==> config.mk <==
export PLATFORM = ihp-sg13g2
export DESIGN_NAME = pipelined_cla_addsub_flat
export DESIGN_NICKNAME = d
export VERILOG_FILES = /design/src/rtl/pipelined_cla_addsub_if.sv /design/src/rtl/pipelined_cla_addsub.sv /design/src/flat_wrapper.sv
export SDC_FILE = /design/constraint.sdc
export NUM_CORES = 1
export LEC_CHECK = 0
export BUFFER_PORTS_ARGS = -buffer_cell sg13g2_buf_2
export CAP_MARGIN = 20
export CORE_ASPECT_RATIO = 1.75
export CORE_MARGIN = 20
export CORE_UTILIZATION = 50
export DETAILED_ROUTE_END_ITERATION = 6
export GPL_TIMING_DRIVEN = 0
export PLACE_DENSITY = 0.68
export SLEW_MARGIN = 20
export SYNTH_ARGS = -nofsm -noshare
export SYNTH_HDL_FRONTEND = slang
export SYNTH_SLANG_ARGS = --single-unit
==> constraint.sdc <==
create_clock -name clk -period 11.66 [get_ports clk]
set_clock_uncertainty 0.2 [all_clocks]
set_input_delay 0 -clock clk [delete_from_list [all_inputs] [get_ports clk]]
set_output_delay 0 -clock clk [all_outputs]
set_load 0.02 [all_outputs]
==> src/rtl/pipelined_cla_addsub_if.sv <==
// rtl/pipelined_cla_addsub_if.sv - operation/result handshake bundle for pipelined_cla_addsub
//
// Purpose: groups the input-operation channel and the result channel of the
// pipelined adder/subtractor so producer and consumer connect as one bundle.
//
// Signals:
//   in_valid, in_ready          operation handshake (in_ready driven by the adder)
//   a, b, cin, sub, in_tag      operation payload
//   out_valid, out_ready        result handshake (out_ready driven by the consumer)
//   sum, cout, ovf, zero, out_tag  result payload
//
// Modports:
//   master  the side that issues operations and consumes results
//   slave   the adder itself
interface pipelined_cla_addsub_if #(
  parameter int WIDTH = 64,
  parameter int TAGW  = 4
);

  logic             in_valid;
  logic             in_ready;
  logic [WIDTH-1:0] a;
  logic [WIDTH-1:0] b;
  logic             cin;
  logic             sub;
  logic [TAGW-1:0]  in_tag;

  logic             out_valid;
  logic             out_ready;
  logic [WIDTH-1:0] sum;
  logic             cout;
  logic             ovf;
  logic             zero;
  logic [TAGW-1:0]  out_tag;

  modport master (
    output in_valid, a, b, cin, sub, in_tag, out_ready,
    input  in_ready, out_valid, sum, cout, ovf, zero, out_tag
  );

  modport slave (
    input  in_valid, a, b, cin, sub, in_tag, out_ready,
    output in_ready, out_valid, sum, cout, ovf, zero, out_tag
  );

endinterface

==> src/rtl/pipelined_cla_addsub.sv <==
// rtl/pipelined_cla_addsub.sv - pipelined carry-lookahead adder/subtractor with valid/ready flow control
//
// Purpose: computes A+B+cin or A-B-cin over WIDTH bits, resolving one BLOCK-bit
// slice per pipeline stage with 4-bit-group generate/propagate lookahead.
// Bank 0 registers the accepted operation (operands already in effective form);
// stage k resolves slice k from bank k into bank k+1, so a result appears NSTG
// cycles after its input transfer. One global enable stalls the whole pipe.
//
// Ports:
//   clk   rising-edge clock
//   rst   asynchronous active-high reset; clears every valid bit and the outputs
//   bus   pipelined_cla_addsub_if.slave: in_valid/in_ready/a/b/cin/sub/in_tag in,
//         out_valid/out_ready/sum/cout/ovf/zero/out_tag out
module pipelined_cla_addsub #(
  parameter int WIDTH = 64,
  parameter int BLOCK = 16,
  parameter int TAGW  = 4
) (
  input  logic                    clk,
  input  logic                    rst,
  pipelined_cla_addsub_if.slave   bus
);

  localparam int NSTG = WIDTH / BLOCK;

  generate
    if ((BLOCK < 4) || ((WIDTH % BLOCK) != 0)) begin : g_param_check
      $error("pipelined_cla_addsub: WIDTH must be a multiple of BLOCK and BLOCK >= 4");
    end
  endgenerate

  // One BLOCK-bit slice: carries inside each 4-bit group are written in
  // lookahead form from the group carry-in; group generate/propagate then
  // produce the carry into the next group. Returns {carry_out, sum}.
  function automatic logic [BLOCK:0] cla_block(
    input logic [BLOCK-1:0] x,
    input logic [BLOCK-1:0] y,
    input logic             ci
  );
    logic [BLOCK-1:0] g;
    logic [BLOCK-1:0] p;
    logic [BLOCK-1:0] s;
    logic             cg;
    logic             cj;
    logic             pc;
    logic             gg;
    int               gsz;
    g  = x & y;
    p  = x ^ y;
    s  = '0;
    cg = ci;
    for (int base = 0; base < BLOCK; base += 4) begin
      gsz = ((BLOCK - base) < 4) ? (BLOCK - base) : 4;
      for (int j = 0; j < 4; j++) begin
        if (j < gsz) begin
          cj = 1'b0;
          pc = 1'b1;
          for (int i = j - 1; i >= 0; i--) begin
            cj = cj | (g[base+i] & pc);
            pc = pc & p[base+i];
          end
          s[base+j] = p[base+j] ^ (cj | (pc & cg));
        end
      end
      gg = 1'b0;
      pc = 1'b1;
      for (int i = 3; i >= 0; i--) begin
        if (i < gsz) begin
          gg = gg | (g[base+i] & pc);
          pc = pc & p[base+i];
        end
      end
      cg = gg | (pc & cg);
    end
    return {cg, s};
  endfunction

  // Bank k feeds stage k; bank NSTG is the output register.
  logic [WIDTH-1:0] a_q     [0:NSTG];
  logic [WIDTH-1:0] beff_q  [0:NSTG];
  logic [WIDTH-1:0] sum_q   [0:NSTG];
  logic             carry_q [0:NSTG];
  logic [TAGW-1:0]  tag_q   [0:NSTG];
  logic             vld_q   [0:NSTG];

  logic [BLOCK:0]   blk_res [0:NSTG-1];
  logic [WIDTH-1:0] final_sum;
  logic             cout_q;
  logic             ovf_q;
  logic             zero_q;
  logic             en;

  // A result sitting unaccepted freezes everything, bubbles included.
  assign en           = !(vld_q[NSTG] && !bus.out_ready);
  assign bus.in_ready = en;

  always_comb begin
    for (int k = 0; k < NSTG; k++) begin
      blk_res[k] = cla_block(a_q[k][k*BLOCK +: BLOCK],
                             beff_q[k][k*BLOCK +: BLOCK],
                             carry_q[k]);
    end
    final_sum = sum_q[NSTG-1];
    final_sum[WIDTH-BLOCK +: BLOCK] = blk_res[NSTG-1][BLOCK-1:0];
  end

  always_ff @(posedge clk or posedge rst) begin
    if (rst) begin
      for (int k = 0; k <= NSTG; k++) begin
        vld_q[k]   <= 1'b0;
        tag_q[k]   <= '0;
        a_q[k]     <= '0;
        beff_q[k]  <= '0;
        sum_q[k]   <= '0;
        carry_q[k] <= 1'b0;
      end
      cout_q <= 1'b0;
      ovf_q  <= 1'b0;
      zero_q <= 1'b0;
    end else if (en) begin
      // Subtraction is A + ~B + !cin, so the borrow-in folds into the carry.
      vld_q[0]   <= bus.in_valid;
      tag_q[0]   <= bus.in_tag;
      a_q[0]     <= bus.a;
      beff_q[0]  <= bus.sub ? ~bus.b : bus.b;
      carry_q[0] <= bus.cin ^ bus.sub;
      sum_q[0]   <= '0;
      for (int k = 0; k < NSTG; k++) begin
        vld_q[k+1]   <= vld_q[k];
        tag_q[k+1]   <= tag_q[k];
        a_q[k+1]     <= a_q[k];
        beff_q[k+1]  <= beff_q[k];
        carry_q[k+1] <= blk_res[k][BLOCK];
        sum_q[k+1]   <= sum_q[k];
        sum_q[k+1][k*BLOCK +: BLOCK] <= blk_res[k][BLOCK-1:0];
      end
      cout_q <= blk_res[NSTG-1][BLOCK];
      ovf_q  <= (a_q[NSTG-1][WIDTH-1] == beff_q[NSTG-1][WIDTH-1]) &&
                (final_sum[WIDTH-1] != a_q[NSTG-1][WIDTH-1]);
      zero_q <= (final_sum == '0);
    end
  end

  assign bus.out_valid = vld_q[NSTG];
  assign bus.sum       = sum_q[NSTG];
  assign bus.cout      = cout_q;
  assign bus.ovf       = ovf_q;
  assign bus.zero      = zero_q;
  assign bus.out_tag   = tag_q[NSTG];

endmodule

==> src/flat_wrapper.sv <==
// flat-port wrapper written by rule: the top's interface ports become plain ports
module pipelined_cla_addsub_flat 
#(
  parameter int WIDTH = 64,
  parameter int BLOCK = 16,
  parameter int TAGW  = 4
)
  (clk, rst, bus_in_valid, bus_a, bus_b, bus_cin, bus_sub, bus_in_tag, bus_out_ready, bus_in_ready, bus_out_valid, bus_sum, bus_cout, bus_ovf, bus_zero, bus_out_tag);
  pipelined_cla_addsub_if #(.WIDTH(WIDTH), .TAGW(TAGW)) bus_i ();
  input  logic clk;
  input  logic rst;
  input wire logic [$bits(bus_i.in_valid)-1:0] bus_in_valid;
  input wire logic [$bits(bus_i.a)-1:0] bus_a;
  input wire logic [$bits(bus_i.b)-1:0] bus_b;
  input wire logic [$bits(bus_i.cin)-1:0] bus_cin;
  input wire logic [$bits(bus_i.sub)-1:0] bus_sub;
  input wire logic [$bits(bus_i.in_tag)-1:0] bus_in_tag;
  input wire logic [$bits(bus_i.out_ready)-1:0] bus_out_ready;
  output wire logic [$bits(bus_i.in_ready)-1:0] bus_in_ready;
  output wire logic [$bits(bus_i.out_valid)-1:0] bus_out_valid;
  output wire logic [$bits(bus_i.sum)-1:0] bus_sum;
  output wire logic [$bits(bus_i.cout)-1:0] bus_cout;
  output wire logic [$bits(bus_i.ovf)-1:0] bus_ovf;
  output wire logic [$bits(bus_i.zero)-1:0] bus_zero;
  output wire logic [$bits(bus_i.out_tag)-1:0] bus_out_tag;
  assign bus_i.in_valid = bus_in_valid;
  assign bus_i.a = bus_a;
  assign bus_i.b = bus_b;
  assign bus_i.cin = bus_cin;
  assign bus_i.sub = bus_sub;
  assign bus_i.in_tag = bus_in_tag;
  assign bus_i.out_ready = bus_out_ready;
  assign bus_in_ready = bus_i.in_ready;
  assign bus_out_valid = bus_i.out_valid;
  assign bus_sum = bus_i.sum;
  assign bus_cout = bus_i.cout;
  assign bus_ovf = bus_i.ovf;
  assign bus_zero = bus_i.zero;
  assign bus_out_tag = bus_i.out_tag;
  pipelined_cla_addsub #(.WIDTH(WIDTH), .BLOCK(BLOCK), .TAGW(TAGW)) u_core (.clk(clk), .rst(rst), .bus(bus_i));
endmodule
==> ihp-sg13g2_excerpts/config.mk <==
# From ihp-sg13g2/config.mk (excerpt)
# A value set with ?= is a default, which the design's own settings replace.
export DONT_USE_CELLS += \
sg13g2_lgcp_1 \
sg13g2_sighold \
sg13g2_slgcp_1 \
sg13g2_dfrbp_2
export CORE_MARGIN ?= 17.5
export PLACE_DENSITY ?= 0.65
export MIN_ROUTING_LAYER    ?= Metal2
export MAX_ROUTING_LAYER    ?= Metal5
==> ihp-sg13g2_excerpts/tech.lef <==
# From ihp-sg13g2/lef/sg13g2_tech.lef (excerpt)
LAYER Metal2
  TYPE ROUTING ;
  DIRECTION VERTICAL ;
  PITCH 0.48 ;
  WIDTH 0.20 ;
END Metal2
LAYER Metal3
  TYPE ROUTING ;
  DIRECTION HORIZONTAL ;
  PITCH 0.42 ;
  WIDTH 0.20 ;
END Metal3
LAYER Metal4
  TYPE ROUTING ;
  DIRECTION VERTICAL ;
  PITCH 0.48 ;
  WIDTH 0.20 ;
END Metal4
LAYER Metal5
  TYPE ROUTING ;
  DIRECTION HORIZONTAL ;
  PITCH 0.42 ;
  WIDTH 0.20 ;
END Metal5
# From ihp-sg13g2/lef/sg13g2_stdcell.lef (excerpt)
SITE CoreSite
  CLASS CORE ;
  SIZE 0.48 BY 3.78 ;
END CoreSite
==> ihp-sg13g2_excerpts/setRC.tcl <==
# From ihp-sg13g2/setRC.tcl (excerpt)
# kohm/um and pF/um, for estimates until the routed wires are extracted.
set_layer_rc -layer Metal2 -resistance 2.53519E-03 -capacitance 1.69121E-04
set_layer_rc -layer Metal3 -resistance 1.54329E-03 -capacitance 1.82832E-04
set_layer_rc -layer Metal4 -resistance 6.31424E-04 -capacitance 1.66454E-04
set_layer_rc -layer Metal5 -resistance 6.84051E-04 -capacitance 8.57431E-05
set_wire_rc -signal -resistance 2.07259E-03 -capacitance 1.73072E-04
set_wire_rc -clock -resistance 2.48603E-03 -capacitance 1.44812E-04
==> ihp-sg13g2_excerpts/cells.lib <==
/* Excerpt of the cell library that the flow read, with its values unchanged. Cells: for some kinds
   of gate, the type with the most total area after synthesis (run 1). Some cells of the worst setup
   path after layout (run 1) are included. Some of that path's arcs have their delay table, with
   only the index points near the path's slews and loads. Of an arc's conditions, only those that
   set its delay on the path are kept. Further tables are examples, with their first few index
   points only. Everything else is left out. */
/* ihp-sg13g2/lib/sg13g2_stdcell_typ_1p20V_25C.lib */
library (sg13g2_stdcell_typ_1p20V_25C) {
  delay_model : table_lookup;
  capacitive_load_unit (1,pf);
  leakage_power_unit : "1pW";
  time_unit : "1ns";
  voltage_unit : "1V";
  input_threshold_pct_fall : 50;
  input_threshold_pct_rise : 50;
  nom_temperature : 25;
  nom_voltage : 1.2;
  output_threshold_pct_fall : 50;
  output_threshold_pct_rise : 50;
  slew_lower_threshold_pct_fall : 20;
  slew_lower_threshold_pct_rise : 20;
  slew_upper_threshold_pct_fall : 80;
  slew_upper_threshold_pct_rise : 80;
  operating_conditions (sg13g2_stdcell_typ_1p20V_25C) {
    process : 1;
    temperature : 25;
    voltage : 1.2;
  }
  lu_table_template (TIMING_DELAY_7x7ds1) {
    variable_1 : input_net_transition;
    variable_2 : total_output_net_capacitance;
  }
  power_lut_template (passive_POWER_7x1ds1) {
    variable_1 : input_transition_time;
  }
  cell (sg13g2_a22oi_1) {
    area : 10.8486;
    pin (Y) {
      direction : "output";
      function : "!((A1*A2)+(B1*B2))";
      max_capacitance : 0.3;
      timing () {
        related_pin : "B1";
        timing_sense : negative_unate;
        timing_type : combinational;
        when : "(A1 * !A2)";
        cell_rise (TIMING_DELAY_7x7ds1) {
          index_1 ("0.0186, 0.0966, 0.174");
          index_2 ("0.001, 0.0234");
          values ( \
            "0.0570122, 0.189285", \
            "0.0875936, 0.225227", \
            "0.108453, 0.259634" \
          );
        }
      }
    }
    pin (A1) {
      direction : "input";
      capacitance : 0.00310361;
    }
    pin (A2) {
      direction : "input";
      capacitance : 0.00309569;
    }
    pin (B1) {
      direction : "input";
      capacitance : 0.00303787;
    }
    pin (B2) {
      direction : "input";
      capacitance : 0.00301539;
    }
  }
  cell (sg13g2_buf_1) {
    area : 7.2576;
    cell_leakage_power : 110.317;
    pin (X) {
      direction : "output";
      function : "A";
      max_capacitance : 0.3;
    }
    pin (A) {
      direction : "input";
      capacitance : 0.00226339;
    }
  }
  cell (sg13g2_buf_4) {
    area : 14.5152;
    pin (X) {
      direction : "output";
      function : "A";
      max_capacitance : 1.2;
      timing () {
        related_pin : "A";
        timing_sense : positive_unate;
        timing_type : combinational;
        cell_rise (TIMING_DELAY_7x7ds1) {
          index_1 ("0.0186, 0.0966, 0.174");
          index_2 ("0.001, 0.0936");
          values ( \
            "0.0708627, 0.146472", \
            "0.112562, 0.189354", \
            "0.142069, 0.221334" \
          );
        }
      }
    }
    pin (A) {
      direction : "input";
      capacitance : 0.00370215;
    }
  }
  cell (sg13g2_dfrbpq_1) {
    area : 48.9888;
    cell_leakage_power : 510.516;
    pin (Q) {
      direction : "output";
      function : "IQ";
      max_capacitance : 0.3;
      timing () {
        related_pin : "CLK";
        timing_sense : non_unate;
        timing_type : rising_edge;
        cell_rise (TIMING_DELAY_7x7ds1) {
          index_1 ("0.0186, 0.0966");
          index_2 ("0.001, 0.0234, 0.039");
          values ( \
            "0.156312, 0.221556, 0.264872", \
            "0.193883, 0.259702, 0.303134" \
          );
        }
      }
    }
    pin (CLK) {
      direction : "input";
      capacitance : 0.00276968;
      internal_power () {
        rise_power (passive_POWER_7x1ds1) {
          index_1 ("0.0186, 0.0966, 0.174");
          values ( \
            "0.0110468, 0.0106605, 0.0106869" \
          );
        }
      }
    }
    pin (D) {
      direction : "input";
      capacitance : 0.00141962;
    }
    pin (RESET_B) {
      direction : "input";
      capacitance : 0.00508666;
    }
    ff (IQ,IQN) {
      clear : "RESET_B'";
      clocked_on : "CLK";
      next_state : "D";
    }
  }
  cell (sg13g2_mux2_1) {
    area : 18.144;
    cell_leakage_power : 246.339;
    pin (X) {
      direction : "output";
      function : "(!S*A0)+(S*A1)";
      max_capacitance : 0.3;
      timing () {
        related_pin : "A1";
        timing_sense : positive_unate;
        timing_type : combinational;
        cell_rise (TIMING_DELAY_7x7ds1) {
          index_1 ("0.0966, 0.174, 0.3294");
          index_2 ("0.001, 0.0234");
          values ( \
            "0.10688, 0.181721", \
            "0.128941, 0.206308", \
            "0.160148, 0.242939" \
          );
        }
      }
    }
    pin (A0) {
      direction : "input";
      capacitance : 0.00278055;
    }
    pin (A1) {
      direction : "input";
      capacitance : 0.00288461;
    }
    pin (S) {
      direction : "input";
      capacitance : 0.00505031;
    }
  }
  cell (sg13g2_o21ai_1) {
    area : 9.072;
    pin (Y) {
      direction : "output";
      function : "!((A1+A2)*B1)";
      max_capacitance : 0.3;
      timing () {
        related_pin : "A2";
        timing_sense : negative_unate;
        timing_type : combinational;
        cell_rise (TIMING_DELAY_7x7ds1) {
          index_1 ("0.0186, 0.0966, 0.174");
          index_2 ("0.001, 0.0234, 0.039");
          values ( \
            "0.0584838, 0.216364, 0.323736", \
            "0.0878974, 0.251992, 0.359716", \
            "0.108542, 0.286795, 0.394957" \
          );
        }
      }
    }
    pin (A1) {
      direction : "input";
      capacitance : 0.00337155;
    }
    pin (A2) {
      direction : "input";
      capacitance : 0.0033406;
    }
    pin (B1) {
      direction : "input";
      capacitance : 0.00320963;
    }
  }
  cell (sg13g2_xnor2_1) {
    area : 14.5152;
    cell_leakage_power : 194.767;
    pin (Y) {
      direction : "output";
      function : "!(A^B)";
      max_capacitance : 0.3;
    }
    pin (A) {
      direction : "input";
      capacitance : 0.00562179;
    }
    pin (B) {
      direction : "input";
      capacitance : 0.00508831;
    }
  }
}
# Word-level counts from Yosys, hierarchy flattened
# Cells that the tools add are included.
# word_totals
word_cells,527
reg_bits,704
input_bits,138
# op_classes
n_reduce_logical,5
muxes,1
eq_ne,2
bitwise,490
# ops
cell,count
bitwise AND 1 bit,256
OR 1 bit,160
bitwise XOR 1 bit,65
bitwise AND 16 bit,4
zero test 64 bit,1
two-way mux 64 bit,1
inverter 64 bit,1
bitwise XOR 16 bit,4
logical AND 1 bit,2
zero test 1 bit,2
equality test 1 bit,1
inequality test 1 bit,1

# Longest topological paths before layout
# Gate-level depths: netlist (run 1).
# logic_depth
word_depth,15
ltp_mapped,16

# Least setup slack after synthesis (run 1)
# Ideal clock, no wire load.
# synth_timing
kind,register -> register
start,register u_core.beff_q[112] (netlist name)
end,register u_core.zero_q (netlist: u_core.bus.zero)
period_less_slack_ns,2.375
path_stages_with_launch,17
path_buffers,4
setup_slack_ns,9.285
arrival_time_ns,2.048
required_ns,11.333
path_cell_list,dfrbpq_1 buf_16 o21ai_1 a21o_2 a22oi_1 buf_4 o21ai_1 buf_4 o21ai_1 nand4_1 a221oi_1 or2_1 buf_2 xor2_1 a221oi_1 or4_1 o21ai_1
# synth_via
elab_chain_len,12
word_cells_on_any_way,58
# synth_lines
item,line,rtl
"start, declared",pipelined_cla_addsub.sv:80,logic [WIDTH-1:0] beff_q [0:NSTG];
"start signal, assigned by index",pipelined_cla_addsub.sv:132,beff_q[k+1] <= beff_q[k];
bitwise AND 16 bit / bitwise XOR 16 bit (equally long branches),"pipelined_cla_addsub.sv:48, pipelined_cla_addsub.sv:49",
bitwise AND 1 bit (on tied branches),"pipelined_cla_addsub.sv:69, pipelined_cla_addsub.sv:70",
OR 1 bit / bitwise AND 1 bit (equally long branches),"pipelined_cla_addsub.sv:69, pipelined_cla_addsub.sv:73",
OR 1 bit,pipelined_cla_addsub.sv:73,cg = gg | (pc & cg);
bitwise AND 1 bit,pipelined_cla_addsub.sv:73,
OR 1 bit,pipelined_cla_addsub.sv:73,
bitwise AND 1 bit,pipelined_cla_addsub.sv:73,
OR 1 bit,pipelined_cla_addsub.sv:73,
bitwise AND 1 bit,pipelined_cla_addsub.sv:62,s[base+j] = p[base+j] ^ (cj | (pc & cg));
OR 1 bit,pipelined_cla_addsub.sv:62,
bitwise XOR 1 bit,pipelined_cla_addsub.sv:62,
zero test 64 bit *,pipelined_cla_addsub.sv:140,zero_q <= (final_sum == '0);
"end signal, assigned",pipelined_cla_addsub.sv:140,
"end, declared",pipelined_cla_addsub.sv:90,logic zero_q;
# Every way passes the cells marked *; elsewhere a longest branch is shown, timed or not.
# A chain may end at the register's enable or synchronous reset.

# Worst setup path after layout (run 1)
# layout_timing
start,register u_core.beff_q[112] (netlist name)
end,register u_core.cout_q (netlist: u_core.bus.cout)
# layout_via
elab_chain_len,10
word_cells_on_any_way,13
# layout_lines
item,line,rtl
bitwise AND 16 bit / bitwise XOR 16 bit (equally long branches),"pipelined_cla_addsub.sv:48, pipelined_cla_addsub.sv:49",
bitwise AND 1 bit (on tied branches),"pipelined_cla_addsub.sv:69, pipelined_cla_addsub.sv:70",
OR 1 bit / bitwise AND 1 bit (equally long branches),"pipelined_cla_addsub.sv:69, pipelined_cla_addsub.sv:73",
OR 1 bit *,pipelined_cla_addsub.sv:73,
bitwise AND 1 bit *,pipelined_cla_addsub.sv:73,
OR 1 bit *,pipelined_cla_addsub.sv:73,
bitwise AND 1 bit *,pipelined_cla_addsub.sv:73,
OR 1 bit *,pipelined_cla_addsub.sv:73,
bitwise AND 1 bit *,pipelined_cla_addsub.sv:73,
OR 1 bit *,pipelined_cla_addsub.sv:73,
"end signal, assigned",pipelined_cla_addsub.sv:137,cout_q <= blk_res[NSTG-1][BLOCK];
"end, declared",pipelined_cla_addsub.sv:88,logic cout_q;
# Marked as above.

# The excerpt's cells in the synthesized netlist (run 1)
# synth_cell_usage
lib_cell,count,total_area_um2
dfrbpq_1,512,25082.3
mux2_1,354,6423.0
xnor2_1,148,2148.2
buf_1,271,1966.8
o21ai_1,196,1778.1
a22oi_1,13,141.0
buf_4,4,58.1
other types (27),619,5733.5
total,2117,43331.0

# Cell delays on the worst setup path of the routed design (run 1)
# With extracted wires. A load is pins plus wire; the timer also models wire resistance, so a delay can differ from the table's value at that load.
# layout_launch
kind,register -> register
launch_clock_arrival_ns,0.3098
# layout_arcs
lib_cell,pins,edges,wire_delay_in_ns,input_slew_ns,load_cap_pF,arc_delay_ns
dfrbpq_1,CLK -> Q,rise -> rise,0.0000,0.0233,0.0196,0.2125
buf_16,A -> X,rise -> rise,0.0003,0.0868,0.0412,0.0967
o21ai_1,A1 -> Y,rise -> fall,0.0016,0.0269,0.0110,0.0920
a21o_2,A1 -> X,fall -> fall,0.0001,0.0833,0.0130,0.1617
a22oi_1,B1 -> Y,fall -> rise,0.0001,0.0442,0.0047,0.0894
buf_4,A -> X,rise -> rise,0.0000,0.0812,0.0222,0.1218
o21ai_1,A1 -> Y,rise -> fall,0.0002,0.0402,0.0045,0.0690
buf_4,A -> X,fall -> fall,0.0000,0.0472,0.0347,0.0995
o21ai_1,A2 -> Y,fall -> rise,0.0004,0.0405,0.0084,0.1197
nand4_1,B -> Y,rise -> fall,0.0001,0.1170,0.0135,0.2062
a221oi_1,B1 -> Y,fall -> rise,0.0002,0.1818,0.0158,0.2825
nor4_1,C -> Y,rise -> fall,0.0002,0.2548,0.0071,0.1165
nor4_2,A -> Y,fall -> rise,0.0001,0.0774,0.0256,0.2779
a21oi_2,A2 -> Y,rise -> fall,0.0004,0.2640,0.0252,0.1732
o21ai_1,A2 -> Y,fall -> rise,0.0005,0.1162,0.0103,0.1628
mux2_1,A1 -> X,rise -> rise,0.0003,0.1416,0.0030,0.1264
# layout_capture
arrival_time_ns,2.7220
required_ns,11.6615
setup_slack_ns,8.9395

==> reports/results.ini, run 1 <==
[min_path]
min_path_type=in -> reg
min_to=u_core.a_q[302]$_DFFE_PP0N_
worstHoldPathCells=3
hold_start=bus_a[46]

[synth]
seq_area_frac_synth_pct=57.9
synth_nets=2255
synthTopCellsByArea=dfrbpq_1 (58%), mux2_1 (15%), xnor2_1 (5.0%)
synth.avg_cell_area_um2=20.5
yosysWarnings=1
synth_seq_cells=512
synthSimpleGateAreaFrac_pct=8.65
muxShareOfSynthArea_pct=14.8
synth.distinct_cells=34
synthXorXnorAreaFrac_pct=6.40
synth_comb_area_leader=multiplexers
synth_cells=2117
synth_compound_area_share_pct=6.85
synthesis.area_um2=43300
synth_top_area_share_pct=57.9
netlist.top_cell.by_area=dfrbpq_1

[pwr]
peakVddDrop_uv=2280
leakage_nw=2470
cellPowerDensity_nw_per_um2=141

[route]
wl_metal3_um=36300
drtIter0Drc=963
wire_per_inst_um=32.9
dr.max_layer_used=Metal5
detail-route-antenna-nets=0
post_drt_via_cell_ratio=6.24
drc_errors=0
route.metal4.wl_um=4400
first_pass_iters=4
dr_total_vias=17400
wl_metal2_um=51100
wirelength_um=91800

[floorplanning]
dieWidth_um=263
die-area_um2=113000
core_um2=85700
start_util_pct=50.6
n_tap_cell=0
die_h_um=429
ios=211
fp-row-count=102

[cts]
cts_tree=done
cts_buffer_depth=3
cts_root_buf=buf_16
clock_latency_ns=0.32
htreeDepth=4
cts_inserted_buffers=81
clk_pin_slew_ns=0.02
clkSinkCount=512
ctsResizeCount=0

[finish]
nNetsFinal=2932
nFillCells=3991
drive_gt1_share_pct=10.9
layout_common_cells=dfrbpq_1 (512), buf_1 (451), mux2_1 (354)
post-route-util_pct=62.5
final_cells=2792
insertedDiodeCount=0
layout_commonest_cell=dfrbpq_1
syn_to_final_growth_pct=23.6

[critical_path]
path_max_fanout=7
path_class=reg -> reg
reg2reg_slack_ns=8.94
cp.required_ns=11.66
start_kind=flop
reg2reg_from=u_core.beff_q[112]$_DFFE_PP0N_
critPathMostFrequentCell=o21ai_1
worst-path-buf-inv=3
cp_cell_sequence=buf_16 -> o21ai_1 -> a21o_2 -> a22oi_1 -> buf_4 -> o21ai_1 -> buf_4 -> o21ai_1 -> nand4_1 -> a221oi_1 -> nor4_1 -> nor4_2 -> a21oi_2 -> o21ai_1 -> mux2_1
slowest_stage=a221oi_1
cpLargestDelayFamily=compound AO/OA/AOI/OAI gates
reg2reg_depth=15
worst_r2r_endpoint=u_core.bus.cout$_DFFE_PP0N_
endpoint_kind=flop
crit_path_max_incr_delay_ns=0.28
arrival_ns=2.72

[timing]
setup_violations=0
min_period_over_period_pct=23.3
period_minus_slack_ns=2.72
fmax_mhz=368
rsz0062_at_grt=false
maxSlewViolCount=0
drv_fanout=1
tightest_slew_ns=0.527
relSlewSlack_pct=79.0
timing_hold_violations_final=0

[placement]
dp_cells=2499
dp_hpwl_um=71800
gp_congestion=0.524
io_buffers=209

[job]
cap_violations=0

[run_status]
violations=fanout limit
status=complete, but fails checks

[global_route]
grt_pass1_vias=17700
grt_pass1_wl_um=134000
antenna_found_initial=0
globalRouteOverflowTotal=0
grt_usage_pct=10.5
grt_max_degree=17

-- sequential cells by signal, indices dropped and copies added (netlist names) --
name                  cells
u_core.bus.out_tag        4
u_core.bus.zero           1
u_core.vld_q              4
u_core.a_q              160
u_core.sum_q             48
u_core.carry_q            4
u_core.beff_q           160
u_core.bus.sum           64
u_core.final_sum         48
u_core.bus.cout           1
u_core.tag_q             16
u_core.bus.ovf            1
u_core.bus.out_valid      1
-- cell families after synthesis --
| family | count (synthesis) |
|---|---|
| DFF | 512 |
| and+or+nand+nor | 436 |
| muxes | 354 |
| buffers and inverters | 319 |
| AOI/OAI and AO/OA | 305 |
| xor gates and xnor gates | 191 |
-- worst min-delay path: stages --
cell	delay, ns
dlygate4sd3_1	0.35
buf_2	0.07
mux2_1	0.08
-- what timing repair did --
action,4_1_cts,5_1_grt
setup buffers,0,0
endpoints found under the setup margin,0,0
hold endpoints to repair,135,15
hold buffers,190,15
-- cell type report --
cell class,instances,area (µm²),share of cell area [%]
repair buffers,594,6550,12.2
clock buffers,81,3670,6.86
flip-flops and latches,512,25100,46.8
multi-input cells,1286,15900,29.7
plain buffers,280,2120,3.96
inverters,39,214,0.400
-- synthesized netlist by cell type --
library cell,instances
or3_1,22
nor4_1,32
or2_1,26
nand3_1,20
or4_1,4
nor2b_1,8
buf_2,3
a21o_1,18
buf_8,1
and3_1,4
xnor2_1,148
buf_16,1
mux2_1,354
a22oi_1,13
nand4_1,9
a21oi_2,1
nand2_1,171
a21o_2,1
a221oi_1,19
a21oi_1,57
nand2b_1,4
inv_1,38
inv_2,1
and4_1,1
nor2_1,76
nor3_1,28
and2_1,26
dfrbpq_1,512
o21ai_1,196
xor2_1,43
nand3b_1,2
nor4_2,3
buf_1,271
buf_4,4
-- through the flow --
step / TNS (ns) / hold slack [ns] / power, W / area, µm² / setup WS [ns]
finish: 0 / 0.0484 / 0.00753 / 53600 / 8.94
global placement: -93.56 / -0.0188 / 0.00594 / 45200 / -0.325
global route: 0 / 0.00451 / 0.00788 / 53600 / 8.78
CTS: 0 / 0.000145 / 0.00753 / 53300 / 8.93
detailed placement: 0 / -0.0151 / 0.00596 / 46500 / 8.93
floorplan: 0 / -0.104 / 0.00537 / 43300 / 2.65
-- layer usage --
metal,GRT usage (%),up-vias
Metal5,0,-
Metal1,-,8902
Metal2,28.1,8059
Metal3,14.7,460
Metal4,0.779,3
-- power by group --
| part | switching, W | internal, W | total (W) |
|---|---|---|---|
| combinational | 0.00117 | 0.00111 | 0.00228 |
| clock | 0.000518 | 0.00101 | 0.00153 |
| sequential | 0.000275 | 0.00345 | 0.00372 |
-- worst max-delay path by stage --
stage / slack [ns] / startpoint / depth (start not counted) / end
2_1_floorplan: 2.65 / rst / 1 / u_core.a_q[112]$_DFFE_PP0N_
3_3_place_gp: -0.32 / rst / 2 / u_core.bus.out_tag[0]$_DFFE_PP0N_
3_5_place_dp: 8.93 / u_core.beff_q[112]$_DFFE_PP0N_ / 15 / u_core.bus.cout$_DFFE_PP0N_
4_1_cts: 8.93 / u_core.beff_q[112]$_DFFE_PP0N_ / 15 / u_core.bus.cout$_DFFE_PP0N_
5_1_grt: 8.78 / u_core.a_q[113]$_DFFE_PP0N_ / 16 / u_core.bus.zero$_DFFE_PP0N_
6_report: 8.94 / u_core.beff_q[112]$_DFFE_PP0N_ / 15 / u_core.bus.cout$_DFFE_PP0N_
No activity file was read; power rests on OpenSTA's default activity.
==> run 2, diff against run 1 <==
==> constraint.sdc (replaced) <==
create_clock -name clk -period 2.6 [get_ports clk]
set_clock_uncertainty 0.2 [all_clocks]
set_input_delay 0 -clock clk [delete_from_list [all_inputs] [get_ports clk]]
set_output_delay 0 -clock clk [all_outputs]
set_load 0.02 [all_outputs]
==> run 2 against run 1 <==
Compared with the run above:
- the flow still finishes with violations (fanout limit)
- register-to-register slack got worse by 8.9 ns
- combinational power increased to 4.6 times the previous value
- final cell count about the same
- worst hold slack got worse by 0.0030 ns
- clock power increased to 4.5 times the previous value
- maximum frequency increased by 5.1%
- sequential share of layout area increased by 0.075 points
==> reports/results.ini, run 2 (synthesis gave the netlist of run 1 again) <==
[route]
dr_total_vias=17600  ; was 17400
first_pass_iters=7  ; was 4
detail-route-antenna-nets=0  ; unchanged
post_drt_via_cell_ratio=6.29  ; was 6.24
drtIter0Drc=1116  ; was 963
wirelength_um=92600  ; was 91800 µm
wire_per_inst_um=33.1  ; was 32.9 µm
drc_errors=0  ; unchanged

[cts]
clock_latency_ns=0.32  ; about the same
cts_tree=done  ; unchanged
cts_inserted_buffers=81  ; unchanged
clkSinkCount=512  ; unchanged
cts_buffer_depth=3  ; unchanged
cts_root_buf=buf_16  ; unchanged
htreeDepth=4  ; unchanged
clk_pin_slew_ns=0.02  ; about the same

[floorplanning]
n_tap_cell=0  ; unchanged
dieWidth_um=263  ; unchanged
ios=211  ; unchanged
core_um2=85700  ; unchanged
fp-row-count=102  ; unchanged
die_h_um=429  ; unchanged
start_util_pct=50.6  ; unchanged
die-area_um2=113000  ; unchanged

[pwr]
cellPowerDensity_nw_per_um2=634  ; was 141 nW/µm²
seq_power_share_pct=49.2  ; was 49.4%
p_int_w=0.0250  ; was 0.00556 W
leakage_nw=2460  ; was 2470 nW
swShare_pct=26.2  ; was 26.1%
power.net_switching_w=0.00889  ; was 0.00197 W
combPwrFrac_pct=30.7  ; was 30.3%
peakVddDrop_uv=8050  ; was 2280 µV
clkPwrFrac_pct=20.1  ; was 20.3%

[timing]
min_period_over_period_pct=99.6  ; was 23.3%
fmax_mhz=386  ; was 368 MHz
relSlewSlack_pct=77.7  ; was 79.0%
timing_hold_violations_final=0  ; unchanged
tightest_slew_ns=0.559  ; was 0.527 ns
period_minus_slack_ns=2.59  ; was 2.72 ns
drv_fanout=1  ; unchanged
setup_violations=0  ; unchanged
maxSlewViolCount=0  ; unchanged
rsz0062_at_grt=true  ; was false
setup_ws_ns=0.0103  ; was 8.94 ns

[placement]
gp_congestion=0.521  ; was 0.524
dp_cells=2498  ; was 2499
dp_hpwl_um=71500  ; was 71800 µm
pre_cts_ws_ns=-0.134  ; was 8.93 ns
io_buffers=209  ; unchanged

[finish]
layout_commonest_cell=dfrbpq_1  ; unchanged
layout_common_cells=dfrbpq_1 (511), buf_1 (464), mux2_1 (354)  ; was dfrbpq_1 (512), buf_1 (451), mux2_1 (354)
syn_to_final_growth_pct=23.4  ; was 23.6%
insertedDiodeCount=0  ; unchanged
final_cells=2793  ; was 2792
drive_gt1_share_pct=11.5  ; was 10.9%
post-route-util_pct=62.4  ; was 62.5%
nNetsFinal=2933  ; was 2932

[critical_path]
critPathMostFrequentCell=o21ai_1  ; unchanged
reg2reg_from=u_core.carry_q[1]$_DFFE_PP0N_  ; was u_core.beff_q[112]$_DFFE_PP0N_
worst-path-buf-inv=5  ; was 3
path_class=reg -> reg  ; unchanged
path_max_fanout=5  ; was 7
reg2reg_slack_ns=0.01  ; was 8.94 ns
reg2reg_depth=17  ; was 15
cp.required_ns=2.60  ; was 11.66 ns
cpLargestDelayFamily=compound AO/OA/AOI/OAI gates  ; unchanged
worst_r2r_endpoint=u_core.bus.cout$_DFFE_PP0N_  ; unchanged
start_kind=flop  ; unchanged
slowest_stage=o21ai_1  ; was a221oi_1
arrival_ns=2.59  ; was 2.72 ns
endpoint_kind=flop  ; unchanged
cp_cell_sequence=buf_8 -> o21ai_1 -> a21o_2 -> a22oi_1 -> buf_4 -> o21ai_1 -> buf_4 -> o21ai_1 -> nand4_1 -> buf_2 -> a221oi_1 -> buf_2 -> nor4_1 -> nor4_2 -> a21oi_2 -> o21ai_1 -> mux2_1  ; was buf_16 -> o21ai_1 -> a21o_2 -> a22oi_1 -> buf_4 -> o21ai_1 -> buf_4 -> o21ai_1 -> nand4_1 -> a221oi_1 -> nor4_1 -> nor4_2 -> a21oi_2 -> o21ai_1 -> mux2_1
crit_path_max_incr_delay_ns=0.23  ; was 0.28 ns

[global_route]
globalRouteOverflowTotal=0  ; unchanged
antenna_found_initial=1  ; was 0
grt_pass1_wl_um=135000  ; was 134000 µm
grt_pass1_vias=17600  ; was 17700
grt_max_degree=17  ; unchanged
grt_usage_pct=10.6  ; was 10.5%

[min_path]
min_path_type=in -> async  ; was in -> reg

[run_status]
violations=fanout limit  ; unchanged
status=complete, but fails checks  ; unchanged

[job]
cap_violations=0  ; unchanged

==> run 2: cell count changes in the layout (fill, tap and decap cells not counted), sizes merged <==
cell / change
dlygate4sd3: -17
buf: +18
==> run 2: timing repair <==
item,4_1_cts,5_1_grt
hold endpoints to repair,137,4
hold buffers,184,4
setup endpoints to repair,7,14
pin swaps,4,28
resized for setup,2,10
cloned,0,0
setup buffers,3,20
==> run 2: per-stage QoR <==
step           instance area [µm²]  hold slack, ns  TNS (ns)  power, W
2_1_floorplan                43300          -0.104         0    0.0237
3_3_place_gp                 45200         -0.0160    -0.118    0.0262
3_5_place_dp                 46500         -0.0105    -0.300    0.0268
4_1_cts                      53200        0.000514   -0.0479    0.0338
5_1_grt                      53500         0.00299    -0.280    0.0355
6_report                     53500          0.0454         0    0.0339
==> run 2: cell type report <==
| class | instances | area (µm²) |
|---|---|---|
| Timing Repair Buffer | 599 | 6440 |
| Multi-Input combinational cell | 1286 | 16000 |
| Fill cell | 4061 | 32200 |
| Inverter | 39 | 227 |
| Sequential cell | 512 | 25100 |
| Clock buffer | 81 | 3670 |
| Buffer | 276 | 2050 |
==> run 2: how the worst max path moves through the flow <==
stage                              startpoint                          end  slack, ns  depth (start not counted)
2_1_floorplan  u_core.beff_q[112]$_DFFE_PP0N_  u_core.bus.zero$_DFFE_PP0N_       0.22                         16
3_3_place_gp   u_core.beff_q[112]$_DFFE_PP0N_  u_core.bus.cout$_DFFE_PP0N_      -0.06                         15
3_5_place_dp   u_core.beff_q[112]$_DFFE_PP0N_  u_core.bus.cout$_DFFE_PP0N_      -0.13                         15
4_1_cts        u_core.beff_q[112]$_DFFE_PP0N_  u_core.bus.cout$_DFFE_PP0N_      -0.05                         17
5_1_grt         u_core.carry_q[1]$_DFFE_PP0N_  u_core.bus.cout$_DFFE_PP0N_      -0.08                         17
6_report        u_core.carry_q[1]$_DFFE_PP0N_  u_core.bus.cout$_DFFE_PP0N_       0.01                         17
==> run 2: layer usage <==
metal / vias to the layer above / wire, µm / GRT usage, % / share of wire, %
Metal5: - / 38 / 0 / 0.041
Metal4: 10 / 5100 / 0.776 / 5.5
Metal3: 567 / 36800 / 14.9 / 40
Metal2: 8078 / 50600 / 28.2 / 55
Metal1: 8919 / - / - / -
==> run 2: worst reg2reg max path, stage by stage, from the launching register on <==
cell and delay, ns:
dfrbpq_1 0.18, buf_8 0.08, o21ai_1 0.09, a21o_2 0.17
a22oi_1 0.08, buf_4 0.12, o21ai_1 0.06, buf_4 0.09
o21ai_1 0.12, nand4_1 0.11, buf_2 0.12, a221oi_1 0.13
buf_2 0.13, nor4_1 0.06, nor4_2 0.20, a21oi_2 0.14
o21ai_1 0.23, mux2_1 0.15
==> run 2: power groups by stage <==
stage	clock (W)	sequential, W	combinational (W)
2_1_floorplan	0	0.0163	0.00743
6_report	0.00683	0.0167	0.0104
4_1_cts	0.00686	0.0167	0.0103
3_5_place_dp	0	0.0167	0.0100
3_3_place_gp	0	0.0167	0.00943
5_1_grt	0.00714	0.0170	0.0114
==> run 3, diff against run 2 <==
--- a/config.mk
+++ b/config.mk
@@ -5,14 +5,14 @@
 export SDC_FILE = /design/constraint.sdc
 export NUM_CORES = 1
 export LEC_CHECK = 0
-export BUFFER_PORTS_ARGS = -buffer_cell sg13g2_buf_2
 export CAP_MARGIN = 20
 export CORE_ASPECT_RATIO = 1.75
 export CORE_MARGIN = 20
 export CORE_UTILIZATION = 50
 export DETAILED_ROUTE_END_ITERATION = 6
+export DONT_BUFFER_PORTS = 1
 export GPL_TIMING_DRIVEN = 0
-export PLACE_DENSITY = 0.68
+export PLACE_DENSITY = 0.65
 export SLEW_MARGIN = 20
 export SYNTH_ARGS = -nofsm -noshare
 export SYNTH_HDL_FRONTEND = slang
==> run 3 against run 2 <==
Compared with the run above:
- final cell count down 5.3%
- core utilization down 1.0 points
- total power about the same
- sequential cell count unchanged
- register-to-register slack about the same
- non-clock buffer count down 149
- final area down 1.7%
- maximum frequency up 0.17%
- via count down 4.0%
- die area unchanged
- largest power group unchanged
- the flow still finishes with violations (fanout limit)
==> reports/results.ini, run 3 (synthesis gave the netlist of run 1 again) <==
[cts]
clock_latency_ns=0.32  ; about the same
cts_tree=done  ; unchanged
clkSinkCount=512  ; unchanged
htreeDepth=4  ; unchanged
cts_inserted_buffers=81  ; unchanged
cts_root_buf=buf_16  ; unchanged
cts_buffer_depth=3  ; unchanged
clk_pin_slew_ns=0.03  ; was 0.02 ns

[placement]
dp_hpwl_um=72100  ; was 71500 µm
gp_congestion=0.517  ; was 0.521
pre_cts_ws_ns=-0.223  ; was -0.134 ns
io_buffers=0  ; was 209

[critical_path]
cp_cell_sequence=buf_8 -> o21ai_1 -> a21o_2 -> a22oi_1 -> buf_4 -> o21ai_1 -> buf_4 -> buf_1 -> nand3b_1 -> nand4_1 -> buf_2 -> a221oi_1 -> buf_2 -> or2_1 -> xor2_1 -> a221oi_1 -> or4_1 -> o21ai_1  ; was buf_8 -> o21ai_1 -> a21o_2 -> a22oi_1 -> buf_4 -> o21ai_1 -> buf_4 -> o21ai_1 -> nand4_1 -> buf_2 -> a221oi_1 -> buf_2 -> nor4_1 -> nor4_2 -> a21oi_2 -> o21ai_1 -> mux2_1
endpoint_kind=flop  ; unchanged
slowest_stage=or4_1  ; was o21ai_1
cp.required_ns=2.60  ; about the same
critPathMostFrequentCell=o21ai_1  ; unchanged
path_max_fanout=5  ; unchanged
arrival_ns=2.58  ; was 2.59 ns
crit_path_max_incr_delay_ns=0.22  ; was 0.23 ns
path_class=reg -> reg  ; unchanged
start_kind=flop  ; unchanged

[route]
detail-route-antenna-nets=0  ; unchanged
first_pass_iters=5  ; was 7
dr_total_vias=16900  ; was 17600
route.metal4.wl_um=4280  ; was 5100 µm
drc_errors=0  ; unchanged
wl_metal3_um=36700  ; was 36800 µm
wirelength_um=92800  ; was 92600 µm
post_drt_via_cell_ratio=6.38  ; was 6.29
wl_metal2_um=51800  ; was 50600 µm
drtIter0Drc=913  ; was 1116
wire_per_inst_um=35.1  ; was 33.1 µm

[floorplanning]
ios=211  ; unchanged
die_h_um=429  ; unchanged
core_um2=85700  ; unchanged
die-area_um2=113000  ; unchanged
start_util_pct=50.6  ; unchanged
n_tap_cell=0  ; unchanged
fp-row-count=102  ; unchanged
dieWidth_um=263  ; unchanged

[job]
cap_violations=0  ; unchanged

[finish]
insertedDiodeCount=0  ; unchanged
multiInputGateArea_um2=16000  ; about the same
nNetsFinal=2784  ; was 2933
syn_to_final_growth_pct=21.3  ; was 23.4%
regArea_um2=25100  ; unchanged
layout_commonest_cell=dfrbpq_1  ; unchanged
nFillCells=4038  ; was 4061
drive_gt1_share_pct=4.50  ; was 11.5%
layout_common_cells=dfrbpq_1 (511), buf_1 (458), mux2_1 (354)  ; was dfrbpq_1 (511), buf_1 (464), mux2_1 (354)

[global_route]
grt_pass1_wl_um=134000  ; was 135000 µm
grt_usage_pct=10.6  ; about the same
grt_max_degree=17  ; unchanged
grt_pass1_vias=16900  ; was 17600
globalRouteOverflowTotal=0  ; unchanged
antenna_found_initial=1  ; unchanged

[timing]
min_period_over_period_pct=99.4  ; was 99.6%
maxSlewViolCount=0  ; unchanged
timing_hold_violations_final=0  ; unchanged
relSlewSlack_pct=79.0  ; was 77.7%
drv_fanout=1  ; unchanged
rsz0062_at_grt=true  ; unchanged
period_minus_slack_ns=2.59  ; about the same
setup_violations=0  ; unchanged
setup_ws_ns=0.0147  ; was 0.0103 ns
fmax_mhz=387  ; was 386 MHz
tightest_slew_ns=0.527  ; was 0.559 ns

[run_status]
violations=fanout limit  ; unchanged
status=complete, but fails checks  ; unchanged

[pwr]
cellPowerDensity_nw_per_um2=645  ; was 634 nW/µm²
leakage_nw=2520  ; was 2460 nW
power_w=0.0339  ; about the same
peakVddDrop_uv=15200  ; was 8050 µV

[min_path]
min_path_type=in -> reg  ; was in -> async

[run 3: routing by layer]
metal | up-vias | GRT usage [%] | part of all wire, %
Metal4 | 0 | 0.554 | 4.6
Metal1 | 8603 | - | -
Metal3 | 494 | 14.7 | 40
Metal5 | - | 0 | 0
Metal2 | 7779 | 28.7 | 56
[run 3: what timing repair did]
item	CTS	global route
hold endpoints to repair	137	0
gates resized for setup	1	20
hold buffers	247	0
setup endpoints to repair	5	25
pin swaps	6	26
setup buffers	5	23
[run 3: final cells by class]
cell class / instances / share of cell area [%]
plain buffers: 274 / 3.90
clock buffers: 81 / 6.99
inverters: 39 / 0.431
multi-input cells: 1286 / 30.4
flip-flops and latches: 512 / 47.7
repair buffers: 452 / 10.5
[run 3: worst paths after layout]
kind | start | end | slack, ns | cells past startpoint
worst max register to register | u_core.carry_q[1]$_DFFE_PP0N_ | u_core.bus.zero$_DFFE_PP0N_ | 0.01 | 18
worst max-delay path | u_core.carry_q[1]$_DFFE_PP0N_ | u_core.bus.zero$_DFFE_PP0N_ | 0.01 | 18
min in group asynchronous | rst | u_core.bus.zero$_DFFE_PP0N_ | 0.22 | 3
max in group asynchronous | rst | u_core.a_q[161]$_DFFE_PP0N_ | 1.17 | 6
worst min-delay path | bus_b[10] | u_core.beff_q[266]$_DFFE_PP0N_ | 0.03 | 3
worst min register to register | u_core.beff_q[308]$_DFFE_PP0N_ | u_core.beff_q[308]$_DFFE_PP0N_ | 0.08 | 2
[run 3: where the power goes]
part           switching (W)  internal, W  total, W
Combinational        0.00538      0.00497    0.0103
Clock                0.00231      0.00452   0.00684
Sequential           0.00125       0.0155    0.0167
[run 3: per-stage QoR]
| stage | util [%] | hold WS (ns) | instance area, µm² | setup TNS [ns] | cells |
|---|---|---|---|---|---|
| after floorplan | - | -0.104 | 43300 | 0 | 2117 |
| after global placement | 50.6 | -0.100 | 43300 | -0.143 | 2117 |
| after detailed placement | 52.0 | -0.0909 | 44600 | -0.420 | 2290 |
| after CTS | 61.1 | 0.000469 | 52400 | 0 | 2623 |
| after global routing | 61.4 | 0.00369 | 52600 | -0.733 | 2644 |
| final | 61.4 | 0.0340 | 52600 | 0 | 2644 |
[run 3: worst max-delay path: cells and delay by family (launching register included)]
family | cells | cell delay (ns)
AO/OA/AOI/OAI | 7 | 0.79
XOR/XNOR | 1 | 0.15
buffers and inverters | 6 | 0.60
flip-flops | 1 | 0.18
AND/OR/NAND/NOR | 4 | 0.53
